===== src/rtl/pipe_hazard_ctrl_pkg.sv =====
// rtl/pipe_hazard_ctrl_pkg.sv - shared encodings, field positions and FSM states for pipe_hazard_ctrl
package pipe_hazard_ctrl_pkg;

  localparam logic [4:0] OPC_ALU = 5'b00000;
  localparam logic [4:0] OPC_LW  = 5'b01000;
  localparam logic [4:0] OPC_SW  = 5'b00111;

  localparam logic [4:0] ALUOP_MUL = 5'b00110;
  localparam logic [4:0] ALUOP_DIV = 5'b00111;

  localparam logic [31:0] NOP = 32'h0000_0000;

  localparam int OPC_MSB   = 31;
  localparam int OPC_LSB   = 27;
  localparam int RD_MSB    = 26;
  localparam int RD_LSB    = 22;
  localparam int RS_MSB    = 21;
  localparam int RS_LSB    = 17;
  localparam int RT_MSB    = 16;
  localparam int RT_LSB    = 12;
  localparam int ALUOP_MSB = 6;
  localparam int ALUOP_LSB = 2;

  typedef enum logic {
    RUN,
    MD_WAIT
  } hazState_e;

  function automatic logic [4:0] fieldOpcode(input logic [31:0] insn);
    return insn[OPC_MSB:OPC_LSB];
  endfunction

  function automatic logic [4:0] fieldRd(input logic [31:0] insn);
    return insn[RD_MSB:RD_LSB];
  endfunction

  function automatic logic [4:0] fieldRs(input logic [31:0] insn);
    return insn[RS_MSB:RS_LSB];
  endfunction

  function automatic logic [4:0] fieldRt(input logic [31:0] insn);
    return insn[RT_MSB:RT_LSB];
  endfunction

  function automatic logic [4:0] fieldAluop(input logic [31:0] insn);
    return insn[ALUOP_MSB:ALUOP_LSB];
  endfunction

endpackage


===== src/rtl/pipe_hazard_ctrl_load_use_detect.sv =====
// rtl/pipe_hazard_ctrl_load_use_detect.sv - combinational lw-to-consumer hazard detect between F/D and D/X
module load_use_detect
  import pipe_hazard_ctrl_pkg::*;
(
  input  logic [31:0] fd_insn,
  input  logic [31:0] dx_insn,
  output logic        load_use
);

  logic dxIsLoad;
  logic srcMatch;
  logic fdIsStore;
  logic unusedBits;

  assign dxIsLoad  = (fieldOpcode(dx_insn) == OPC_LW);
  // r0 is deliberately not exempt: a match on register 0 still stalls
  assign srcMatch  = (fieldRs(fd_insn) == fieldRd(dx_insn)) ||
                     (fieldRt(fd_insn) == fieldRd(dx_insn));
  assign fdIsStore = (fieldOpcode(fd_insn) == OPC_SW);

  assign load_use = dxIsLoad && srcMatch && !fdIsStore;

  assign unusedBits = ^{fd_insn[RD_MSB:RD_LSB], fd_insn[RT_LSB-1:0], dx_insn[RS_MSB:0]};

endmodule


===== src/rtl/pipe_hazard_ctrl.sv =====
// rtl/pipe_hazard_ctrl.sv - F/D and D/X pipeline registers with load-use, flush and mul/div hold control
module pipe_hazard_ctrl
  import pipe_hazard_ctrl_pkg::*;
(
  input  logic        clock,
  input  logic        reset_n,
  input  logic [31:0] insn_f,
  input  logic [31:0] pc_f,
  input  logic        flush_x,
  input  logic        md_ready,
  output logic [31:0] fd_insn,
  output logic [31:0] fd_pc,
  output logic [31:0] dx_insn,
  output logic [31:0] dx_pc,
  output logic        pc_we,
  output logic        md_start,
  output logic        md_active,
  output logic        stall
);

  hazState_e state;
  hazState_e nextState;

  logic loadUse;
  logic isMd;
  logic freeze;
  logic flushRun;

  load_use_detect uLoadUse (
    .fd_insn  (fd_insn),
    .dx_insn  (dx_insn),
    .load_use (loadUse)
  );

  assign isMd = (fieldOpcode(dx_insn) == OPC_ALU) &&
                ((fieldAluop(dx_insn) == ALUOP_MUL) || (fieldAluop(dx_insn) == ALUOP_DIV));

  // A flush only means something while the pipe is running; in MD_WAIT it is dropped
  assign flushRun  = flush_x && (state == RUN);
  assign md_start  = (state == RUN) && isMd && !flush_x;
  assign md_active = (state == MD_WAIT);
  assign freeze    = md_start || ((state == MD_WAIT) && !md_ready);
  assign stall     = freeze || (loadUse && !flush_x);

  always_comb begin
    pc_we = 1'b1;
    if (flushRun) begin
      pc_we = 1'b1;
    end else if (freeze || loadUse) begin
      pc_we = 1'b0;
    end
  end

  always_comb begin
    nextState = state;
    case (state)
      RUN:     if (isMd && !flush_x) nextState = MD_WAIT;
      MD_WAIT: if (md_ready) nextState = RUN;
      default: nextState = RUN;
    endcase
  end

  always_ff @(posedge clock or negedge reset_n) begin
    if (!reset_n) begin
      state <= RUN;
    end else begin
      state <= nextState;
    end
  end

  always_ff @(posedge clock or negedge reset_n) begin
    if (!reset_n) begin
      fd_insn <= NOP;
      fd_pc   <= '0;
      dx_insn <= NOP;
      dx_pc   <= '0;
    end else if (flushRun) begin
      fd_insn <= NOP;
      fd_pc   <= '0;
      dx_insn <= NOP;
      dx_pc   <= '0;
    end else if (freeze) begin
      fd_insn <= fd_insn;
      fd_pc   <= fd_pc;
      dx_insn <= dx_insn;
      dx_pc   <= dx_pc;
    end else if (loadUse) begin
      // Bubble into D/X; the consumer waits one cycle in F/D
      dx_insn <= NOP;
      dx_pc   <= '0;
    end else begin
      fd_insn <= insn_f;
      fd_pc   <= pc_f;
      dx_insn <= fd_insn;
      dx_pc   <= fd_pc;
    end
  end

endmodule


===== config.mk =====
export PLATFORM = asap7
export DESIGN_NAME = pipe_hazard_ctrl
export DESIGN_NICKNAME = d
export VERILOG_FILES = /design/src/rtl/pipe_hazard_ctrl_pkg.sv /design/src/rtl/pipe_hazard_ctrl_load_use_detect.sv /design/src/rtl/pipe_hazard_ctrl.sv
export SDC_FILE = /design/constraint.sdc
export NUM_CORES = 1
export LEC_CHECK = 0
export ABC_AREA = 1
export CAP_MARGIN = 20
export CORE_MARGIN = 1
export CORE_UTILIZATION = 60
export CORNER = TC
export CTS_BUF_LIST = BUFx2_ASAP7_75t_R BUFx4_ASAP7_75t_R BUFx8_ASAP7_75t_R
export CTS_CLUSTER_DIAMETER = 5
export DETAILED_ROUTE_END_ITERATION = 16
export DONT_BUFFER_PORTS = 1
export GPL_TIMING_DRIVEN = 1
export PLACE_DENSITY_LB_ADDON = 0.05
export SLEW_MARGIN = 20
export SYNTH_ARGS = -nofsm -noshare
export SYNTH_HDL_FRONTEND = slang
export SYNTH_SLANG_ARGS = --single-unit
export TNS_END_PERCENT = 5

===== constraint.sdc =====
# times in ps, capacitances in fF
create_clock -name clock -period 445 [get_ports clock]
set_input_delay 0 -clock clock [delete_from_list [all_inputs] [get_ports clock]]
set_output_delay 0 -clock clock [all_outputs]
set_load 0.5 [all_outputs]

==> impl_metrics.json, run 1 <==
{
  "status": "completed",
  "cts-htree-levels": 4,
  "maxClockFrequency_mhz": 2560,
  "fraction_of_final_layout_cells_with_drive_strength_greater_than_1": 0.249,
  "start_kind": "flip-flop",
  "post-route-min-period_ps": 391,
  "grtUsageTotal": 0.117,
  "timing.hold.worst.class": "input pin to flip-flop",
  "slew_violations": 0,
  "grt_setup_unrepaired": "no",
  "synthesis.area_um2": 118,
  "grt_pass1_wl_mm": 3.91,
  "rows": 51,
  "worst_pin_slew_ps": 261,
  "placedInstanceArea_um2": 123,
  "timing.hold.ws_ps": 2.27,
  "totalNegativeSetupSlack_ps": 0,
  "num-nets-final": 1369,
  "total_leakage_power_nw": 98.6,
  "cts_post_setup_buffers_inserted": 0,
  "ff_latch_area_um2": 48.9,
  "numClockSinks": 129,
  "synth-seq-area-share": 0.416,
  "fin_skew_ps": 6.11,
  "synthesis.yosys.warnings": 1,
  "fillerInstances": 968,
  "synth.avg_cell_area_um2": 0.126,
  "post_cts_hold_buffer_count": 233,
  "cts_made_buffers": 17,
  "die_area_um2": 256,
  "number_of_remaining_drc_errors": 0,
  "clockPowerShare": 0.392,
  "netlist_instances": 936,
  "cp.arrival_ps": 391,
  "ioPinCount": 200,
  "setup.worst_path.class": "flip-flop to output pin",
  "total_power_density_per_cell_area_nw_per_um2": 4910,
  "layout_setup_ws_ps": 53.9,
  "net-switching-power_w": 0.000246,
  "power_switching_share": 0.343,
  "detailedRoute.firstIterationViolations": 169,
  "clk-insertion-delay-late_ps": 79,
  "ctsRootBufferMaster": "BUFx4_ASAP7_75t_R",
  "detail_route.wl_per_cell_um": 1.75,
  "insertedDiodeCount": 0,
  "clk_transition_reported_paths_ps": 16,
  "critical_path_peak_fanout": 66,
  "synth_area_leaders": "DFFASRHQNx1_ASAP7_75t_R (42%), OAI21x1_ASAP7_75t_R (13%), NOR2x1_ASAP7_75t_R (10%)",
  "power.share.combinational": 0.233,
  "multi_input_comb_area_um2": 52.5,
  "rrSetupSlack_ps": 92,
  "die_w_um": 16.0,
  "globalRoute.totalOverflow": 0,
  "gp_congestion": 0.550,
  "yosysTopAreaCellShare": 0.416,
  "placeableCoreArea_um2": 192,
  "crit_path_max_incr_delay_ps": 83,
  "synth.largest_area_cell": "DFFASRHQNx1_ASAP7_75t_R",
  "seq_power_share": 0.375,
  "post-route-cell-area_um2": 147,
  "cpMaxStageDelayCell": "BUFx6f_ASAP7_75t_R",
  "via_density": 6.02,
  "report.final.setup_viol": 0,
  "via_count_of_the_first_global_routing_pass": 8101,
  "slew-limit-headroom": 0.184,
  "grt_max_degree": 130,
  "finalHoldViolations": 0,
  "cts-root-to-sink-buffers": 2,
  "layout.core_utilization": 0.764,
  "tritoncts": "built",
  "power_report.internal_total_w": 0.000473,
  "critical_path_capture_point_type": "output pin",
  "cap_violations": 0,
  "timing.critical_path.cells": "XNOR2x2 -> NAND3x1 -> NOR2x1 -> OAI21x1 -> BUFx6f -> AO21x1",
  "dpl_worst_slack_ps": 109,
  "final_cycle_share": 0.879,
  "peak_supply_drop_mv": 2.16,
  "die-height_um": 16.0,
  "place.port_buffers": 0,
  "num_vias": 8523,
  "starting_density_of_the_core": 0.613,
  "wirelength_mm": 2.47,
  "crit_required_ps": 445,
  "synth.ff_latch_count": 129,
  "detailedRoute.firstPassIterationCount": 4,
  "dp.final_hpwl_mm": 1.53,
  "syn_to_final_growth_pct": 24.5,
  "antenna_left": 0,
  "yosys.cell_types.count": 23
}
-- registers in the layout, summed over array words and instances (netlist names) --
register / count
dx_insn: 32
md_active: 1
fd_pc: 32
fd_insn: 32
dx_pc: 32
-- area by class of cell --
type,count,area share
multi-input combinational,490,0.358
clock buffer,21,0.0225
sequential,129,0.334
tap,102,0.0203
inverter,260,0.0786
timing repair buffer,274,0.143
tie,129,0.0385
clock inverter,11,0.00527
-- Yosys cell counts --
cell type,count
INVx2_ASAP7_75t_R,7
OR3x1_ASAP7_75t_R,3
NOR3x1_ASAP7_75t_R,1
AND4x1_ASAP7_75t_R,1
TIEHIx1_ASAP7_75t_R,1
NAND3x1_ASAP7_75t_R,66
NAND2x1_ASAP7_75t_R,133
BUFx2_ASAP7_75t_R,36
DFFASRHQNx1_ASAP7_75t_R,129
AND3x1_ASAP7_75t_R,2
NOR2x1_ASAP7_75t_R,135
BUFx4f_ASAP7_75t_R,11
INVx1_ASAP7_75t_R,253
XNOR2x2_ASAP7_75t_R,7
BUFx6f_ASAP7_75t_R,1
XOR2x1_ASAP7_75t_R,2
AO21x1_ASAP7_75t_R,1
XOR2x2_ASAP7_75t_R,2
BUFx3_ASAP7_75t_R,8
OAI21x1_ASAP7_75t_R,130
NAND2x2_ASAP7_75t_R,1
AND2x2_ASAP7_75t_R,4
AOI21x1_ASAP7_75t_R,2
-- logic make-up (layout without fill, tap and decap cells) --
kind of cell    Yosys count  after routing  share of synthesized area
compound gates          133            133                      0.132
xor+xnor                 11             11                     0.0152
buf+inv                 316            566                      0.138
flops                   129            129                      0.416
other cells               1            129                   0.000372
simple gates            346            346                      0.299
-- final timing paths --
check,depth (start not counted),startpoint,to
worst max-delay path,6,dx_insn[22],pc_we
worst min-delay path,7,pc_f[20],fd_pc[20]
worst max register to register,8,dx_insn[22],fd_insn[0]
worst min register to register,3,dx_pc[25],dx_pc[25]
max in group asynchronous,6,reset_n,fd_pc[13]
min in group asynchronous,6,reset_n,dx_insn[14]
-- through the flow --
step,total power [W],instances
4_1_cts,0.000715,1390
3_3_place_gp,0.000393,1125
3_5_place_dp,0.000394,1125
2_1_floorplan,0.000382,1064
5_1_grt,0.000742,1416
6_report,0.000719,1416
-- placed cells by master, fill, tap and decap left out, types with 2 or more instances in the layout --
| cell | count |
|---|---|
| BUFx2_ASAP7_75t_R | 260 |
| INVx1_ASAP7_75t_R | 253 |
| NOR2x1_ASAP7_75t_R | 135 |
| NAND2x1_ASAP7_75t_R | 133 |
| OAI21x1_ASAP7_75t_R | 130 |
| DFFASRHQNx1_ASAP7_75t_R | 129 |
| TIEHIx1_ASAP7_75t_R | 129 |
| NAND3x1_ASAP7_75t_R | 66 |
| BUFx8_ASAP7_75t_R | 19 |
| INVx2_ASAP7_75t_R | 13 |
| BUFx3_ASAP7_75t_R | 8 |
| XNOR2x2_ASAP7_75t_R | 7 |
| BUFx6f_ASAP7_75t_R | 5 |
| AND2x2_ASAP7_75t_R | 4 |
| OR3x1_ASAP7_75t_R | 3 |
| INVx4_ASAP7_75t_R | 3 |
| AOI21x1_ASAP7_75t_R | 2 |
| INVx5_ASAP7_75t_R | 2 |
| XOR2x1_ASAP7_75t_R | 2 |
| XOR2x2_ASAP7_75t_R | 2 |
| AND3x1_ASAP7_75t_R | 2 |
| BUFx10_ASAP7_75t_R | 2 |
-- routing by layer --
| layer | routed length [µm] | global-route usage | vias to the layer above |
|---|---|---|---|
| M6 | 0 | 0 | 0 |
| M1 | - | - | 3306 |
| M2 | 803 | 0.236 | 4551 |
| M5 | 129 | 0.0402 | 0 |
| M4 | 260 | 0.0485 | 136 |
| M7 | 0 | 0 | - |
| M3 | 1280 | 0.248 | 530 |
-- critical path: cells and delay by family (launching register included) --
family | cells | cell delay, ps
buffers and inverters | 1 | 83
AOI/OAI and AO/OA | 2 | 60
xor gates and xnor gates | 1 | 45
DFF | 1 | 75
and+or+nand+nor | 2 | 33
-- power groups by stage --
stage	logic (W)	registers, W	clock network, W
floorplan	0.000109	0.000273	0
global placement	0.000118	0.000275	0
detailed placement	0.000119	0.000275	0
CTS	0.000162	0.000270	0.000283
global route	0.000177	0.000271	0.000294
finish	0.000168	0.000270	0.000282
(Power assumes the default switching activity.)
==> inputs of run 2 (changes only) <==
--- a/config.mk
+++ b/config.mk
@@ -15,7 +15,7 @@
 export DETAILED_ROUTE_END_ITERATION = 16
 export DONT_BUFFER_PORTS = 1
 export GPL_TIMING_DRIVEN = 1
-export PLACE_DENSITY_LB_ADDON = 0.05
+export PLACE_DENSITY = 0.89
 export SLEW_MARGIN = 20
 export SYNTH_ARGS = -nofsm -noshare
 export SYNTH_HDL_FRONTEND = slang
==> impl_metrics.json, run 2 (synthesis results as in run 1) <==
{
  "post-route-min-period_ps": 391,
  "dpl_worst_slack_ps": 110,
  "power_report.internal_total_w": 0.000479,
  "fin_cells": 1423,
  "fin_skew_ps": 5.61,
  "detail_route.wl_per_cell_um": 1.90,
  "layout.core_utilization": 0.768,
  "placedCellCount": 1125,
  "ctsRootBufferMaster": "BUFx4_ASAP7_75t_R",
  "cts_post_setup_buffers_inserted": 0,
  "fraction_of_final_layout_cells_with_drive_strength_greater_than_1": 0.253,
  "dp.final_hpwl_mm": 1.58,
  "cts-root-to-sink-buffers": 2,
  "starting_density_of_the_core": 0.613,
  "placedInstanceArea_um2": 123,
  "gp_congestion": 0.573,
  "critical_path_peak_fanout": 66,
  "setup.worst_path.class": "flip-flop to output pin",
  "final_common_cell": "BUFx2_ASAP7_75t_R",
  "grt_max_degree": 130,
  "final_cycle_share": 0.879,
  "finalHoldViolations": 0,
  "power_switching_share": 0.337,
  "total_power_density_per_cell_area_nw_per_um2": 4900,
  "maxClockFrequency_mhz": 2560,
  "antenna_left": 0,
  "num-nets-final": 1379,
  "clockPowerShare": 0.385,
  "cts_made_buffers": 17,
  "critical_path_capture_point_type": "output pin",
  "grt_pass1_wl_mm": 4.19,
  "place.port_buffers": 0,
  "totalNegativeSetupSlack_ps": 0,
  "numClockSinks": 129,
  "slew-limit-headroom": 0.426,
  "fillerInstances": 739,
  "crit_required_ps": 445,
  "die_area_um2": 256,
  "power.share.combinational": 0.241,
  "start_kind": "flip-flop",
  "post_cts_hold_buffer_count": 233,
  "detailedRoute.firstIterationViolations": 150,
  "post-route-cell-area_um2": 147,
  "timing.hold.worst.class": "input pin to flip-flop",
  "cap_violations": 0,
  "via_density": 6.24,
  "slew_violations": 0,
  "cts-htree-levels": 4,
  "globalRoute.totalOverflow": 0,
  "clk-insertion-delay-late_ps": 78,
  "final_cell_mix": "BUFx2_ASAP7_75t_R (269), INVx1_ASAP7_75t_R (253), NOR2x1_ASAP7_75t_R (135), NAND2x1_ASAP7_75t_R (133), OAI21x1_ASAP7_75t_R (130)",
  "seq_power_share": 0.374,
  "die_w_um": 16.0,
  "report.final.setup_viol": 0,
  "grt_setup_unrepaired": "no",
  "ioPinCount": 200,
  "grtUsageTotal": 0.126,
  "placeableCoreArea_um2": 192,
  "layout_setup_ws_ps": 54.0,
  "status": "completed",
  "wirelength_mm": 2.71,
  "detailedRoute.firstPassIterationCount": 4,
  "via_count_of_the_first_global_routing_pass": 8474,
  "num_vias": 8880,
  "net-switching-power_w": 0.000243,
  "total_leakage_power_nw": 99.3,
  "worst_pin_slew_ps": 184,
  "syn_to_final_growth_pct": 25.2,
  "die-height_um": 16.0,
  "tritoncts": "built",
  "insertedDiodeCount": 0,
  "peak_supply_drop_mv": 2.26,
  "cp.arrival_ps": 391,
  "rows": 51,
  "clk_transition_reported_paths_ps": 16,
  "number_of_remaining_drc_errors": 0
}
run 2: final cells by class:
| class | count | area, µm² | share of cell area |
|---|---|---|---|
| clock buffers | 22 | 3.47 | 0.0235 |
| clock inverters | 7 | 0.452 | 0.00307 |
| inverters | 260 | 11.5 | 0.0782 |
| multi-input cells | 490 | 52.5 | 0.356 |
| flip-flops and latches | 129 | 48.9 | 0.332 |
| well taps | 102 | 2.97 | 0.0202 |
| tie cells | 129 | 5.64 | 0.0383 |
| repair buffers | 284 | 21.9 | 0.149 |
run 2: worst max-delay path, cell delays in order, from the launching register on:
cell and delay (ps):
DFFASRHQNx1_ASAP7_75t_R 74, XNOR2x2_ASAP7_75t_R 46, NAND2x1_ASAP7_75t_R 17, NOR3x1_ASAP7_75t_R 16, OAI21x1_ASAP7_75t_R 24, BUFx6f_ASAP7_75t_R 75, AO21x1_ASAP7_75t_R 36
run 2: path summary, 6_finish.rpt:
kind / from / to / slack, ps / cells after the start
min reg2reg: dx_pc[27] / dx_pc[27] / 73 / 3
min in group asynchronous: reset_n / fd_pc[12] / 13 / 6
max in group asynchronous: reset_n / dx_insn[15] / 324 / 7
max reg2reg: dx_insn[26] / fd_insn[16] / 78 / 9
max: dx_insn[26] / pc_we / 54 / 6
min: insn_f[27] / fd_insn[27] / 4 / 7
run 2: through the flow:
| step | total power [W] | hold slack (ps) |
|---|---|---|
| global placement | 0.000392 | -18.3 |
| global route | 0.000744 | 0.916 |
| detailed placement | 0.000394 | -17.6 |
| finish | 0.000722 | 4.30 |
| CTS | 0.000712 | -46.3 |
| floorplan | 0.000382 | -21.2 |
run 2: power by group through the flow:
stage	combinational [W]	sequential [W]	clock [W]
finish	0.000174	0.000270	0.000278
global route	0.000183	0.000271	0.000290
CTS	0.000163	0.000270	0.000279
detailed placement	0.000119	0.000275	0
global placement	0.000117	0.000275	0
floorplan	0.000109	0.000273	0
run 2: metal layers:
metal	share of wire	up-vias	wire length, µm	global-route usage
M2	0.29	4701	781	0.250
M5	0.047	0	126	0.0430
M4	0.13	138	361	0.0482
M6	0	0	0	0
M3	0.53	716	1440	0.272
M1	-	3325	-	-
M7	0	-	0	0
==> inputs of run 3 (changes only) <==
--- a/config.mk
+++ b/config.mk
@@ -16,6 +16,7 @@
 export DONT_BUFFER_PORTS = 1
 export GPL_TIMING_DRIVEN = 1
 export PLACE_DENSITY = 0.89
+export REMOVE_ABC_BUFFERS = 1
 export SLEW_MARGIN = 20
 export SYNTH_ARGS = -nofsm -noshare
 export SYNTH_HDL_FRONTEND = slang
==> impl_metrics.json, run 3 (synthesis results as in run 1) <==
{
  "critical_path_peak_fanout": 56,
  "via_density": 6.25,
  "critical_path_capture_point_type": "flip-flop",
  "dp.final_hpwl_mm": 1.53,
  "reg2reg_from": "dx_insn[26]",
  "final_cycle_share": 0.821,
  "grt_max_degree": 130,
  "most_crowded_layer_after_global_routing": "M3",
  "grt_pass1_wl_mm": 4.20,
  "report.final.setup_viol": 0,
  "antenna_left": 0,
  "grtUsageTotal": 0.126,
  "globalRoute.totalOverflow": 0,
  "insertedDiodeCount": 0,
  "total_power_density_per_cell_area_nw_per_um2": 4980,
  "ctsRootBufferMaster": "BUFx4_ASAP7_75t_R",
  "placedInstanceArea_um2": 123,
  "detailedRoute.firstPassIterationCount": 4,
  "die-height_um": 16.0,
  "ioPinCount": 200,
  "detailedRoute.firstIterationViolations": 199,
  "number_of_remaining_drc_errors": 0,
  "cts-root-to-sink-buffers": 2,
  "final_common_cell": "BUFx2_ASAP7_75t_R",
  "wirelength_mm": 2.68,
  "maxClockFrequency_mhz": 2740,
  "rows": 51,
  "power_switching_share": 0.343,
  "place.port_buffers": 0,
  "cp.arrival_ps": 423,
  "die_w_um": 16.0,
  "timing.hold.worst.class": "input pin to flip-flop",
  "groute.layer.m2.usage": 0.255,
  "final_cell_mix": "BUFx2_ASAP7_75t_R (266), INVx1_ASAP7_75t_R (253), NOR2x1_ASAP7_75t_R (135), NAND2x1_ASAP7_75t_R (133), OAI21x1_ASAP7_75t_R (130)",
  "status": "completed",
  "finalHoldViolations": 0,
  "global_route.usage.m4": 0.0501,
  "slew-limit-headroom": 0.324,
  "starting_density_of_the_core": 0.613,
  "setup.worst_path.class": "flip-flop to flip-flop",
  "slew_violations": 0,
  "via_count_of_the_first_global_routing_pass": 8460,
  "cts_made_buffers": 17,
  "syn_to_final_growth_pct": 24.9,
  "cap_violations": 0,
  "grt_setup_unrepaired": "no",
  "groute.layer.m3.usage": 0.269,
  "cts-htree-levels": 4,
  "die_area_um2": 256,
  "clk-insertion-delay-late_ps": 78,
  "start_kind": "flip-flop",
  "num-nets-final": 1373,
  "peak_supply_drop_mv": 2.43,
  "worst_hold_startpoint": "pc_f[4]",
  "fin_cells": 1420,
  "fin_skew_ps": 5.85,
  "power_report.internal_total_w": 0.000481,
  "gp_congestion": 0.580,
  "clockPowerShare": 0.397,
  "placeableCoreArea_um2": 192,
  "total_leakage_power_nw": 99.1,
  "post-route-min-period_ps": 365,
  "crit_required_ps": 503,
  "power.share.combinational": 0.235,
  "net-switching-power_w": 0.000251,
  "timing.critical_path.from": "dx_insn[26]",
  "detail_route.wl_per_cell_um": 1.89,
  "numClockSinks": 129,
  "num_vias": 8882,
  "seq_power_share": 0.369,
  "fraction_of_final_layout_cells_with_drive_strength_greater_than_1": 0.251,
  "clk_transition_reported_paths_ps": 16,
  "worst_pin_slew_ps": 216,
  "placedCellCount": 1123,
  "tritoncts": "built",
  "post-route-cell-area_um2": 147
}
run 3: cell types whose count changed in the layout (fill, tap and decap cells not counted), moves of 2 or more:
cell                delta
BUFx10_ASAP7_75t_R     +2
BUFx2_ASAP7_75t_R      -3
BUFx3_ASAP7_75t_R      -3
INVx3_ASAP7_75t_R      +2
run 3: what timing repair did:
action	CTS	global route
hold endpoints to repair	199	14
hold buffers	235	30
setup buffers	0	0
run 3: metrics by stage:
| stage | hold WS [ps] | power (W) | setup TNS (ps) | worst slack [ps] | utilization |
|---|---|---|---|---|---|
| global placement | -18.6 | 0.000392 | 0 | 120 | 0.643 |
| finish | 3.18 | 0.000733 | 0 | 79.8 | 0.766 |
| detailed placement | -18.7 | 0.000394 | 0 | 113 | 0.643 |
| CTS | -48.2 | 0.000724 | 0 | 91.2 | 0.755 |
| floorplan | -21.2 | 0.000383 | -80929 | -638 | - |
| global route | 0.674 | 0.000754 | 0 | 73.2 | 0.766 |
run 3: per-layer routing:
layer,vias to the layer above,wire length (µm)
M1,3315,-
M2,4697,799
M3,727,1410
M4,143,346
M5,0,130
M6,0,0
M7,-,0
run 3: power groups by stage:
stage / registers [W] / clock network (W) / logic [W]
6_report: 0.000270 / 0.000291 / 0.000172
4_1_cts: 0.000270 / 0.000291 / 0.000163
5_1_grt: 0.000271 / 0.000302 / 0.000181
3_3_place_gp: 0.000274 / 0 / 0.000118
2_1_floorplan: 0.000273 / 0 / 0.000110
3_5_place_dp: 0.000275 / 0 / 0.000119
run 3: path summary, 6_finish.rpt:
kind                                    end  slack (ps)  cells after the start
worst max-delay path              fd_pc[16]          80                      9
worst min-delay path               fd_pc[4]           3                      7
worst max register to register    fd_pc[16]          80                      9
worst min register to register     dx_pc[7]          73                      3
max in group asynchronous       dx_insn[19]         366                      5
min in group asynchronous        fd_insn[3]           7                      5
run 3: critical path, cell delays in order, from the launching register on:
cell and delay [ps]:
DFFASRHQNx1_ASAP7_75t_R 71, XNOR2x2_ASAP7_75t_R 46, NAND2x1_ASAP7_75t_R 18, NOR3x1_ASAP7_75t_R 18, OAI21x1_ASAP7_75t_R 28, BUFx6f_ASAP7_75t_R 67, NAND3x1_ASAP7_75t_R 17, BUFx2_ASAP7_75t_R 26
NAND2x1_ASAP7_75t_R 10, BUFx2_ASAP7_75t_R 21
run 3: layout make-up:
type                       instances  area (µm²)
fill                             729        44.8
sequential                       129        48.9
inverter                         260        11.5
timing repair buffer             278        21.2
tie                              129        5.64
multi-input combinational        490        52.5
clock inverter                    10       0.729
tap                              102        2.97
clock buffer                      22        3.47
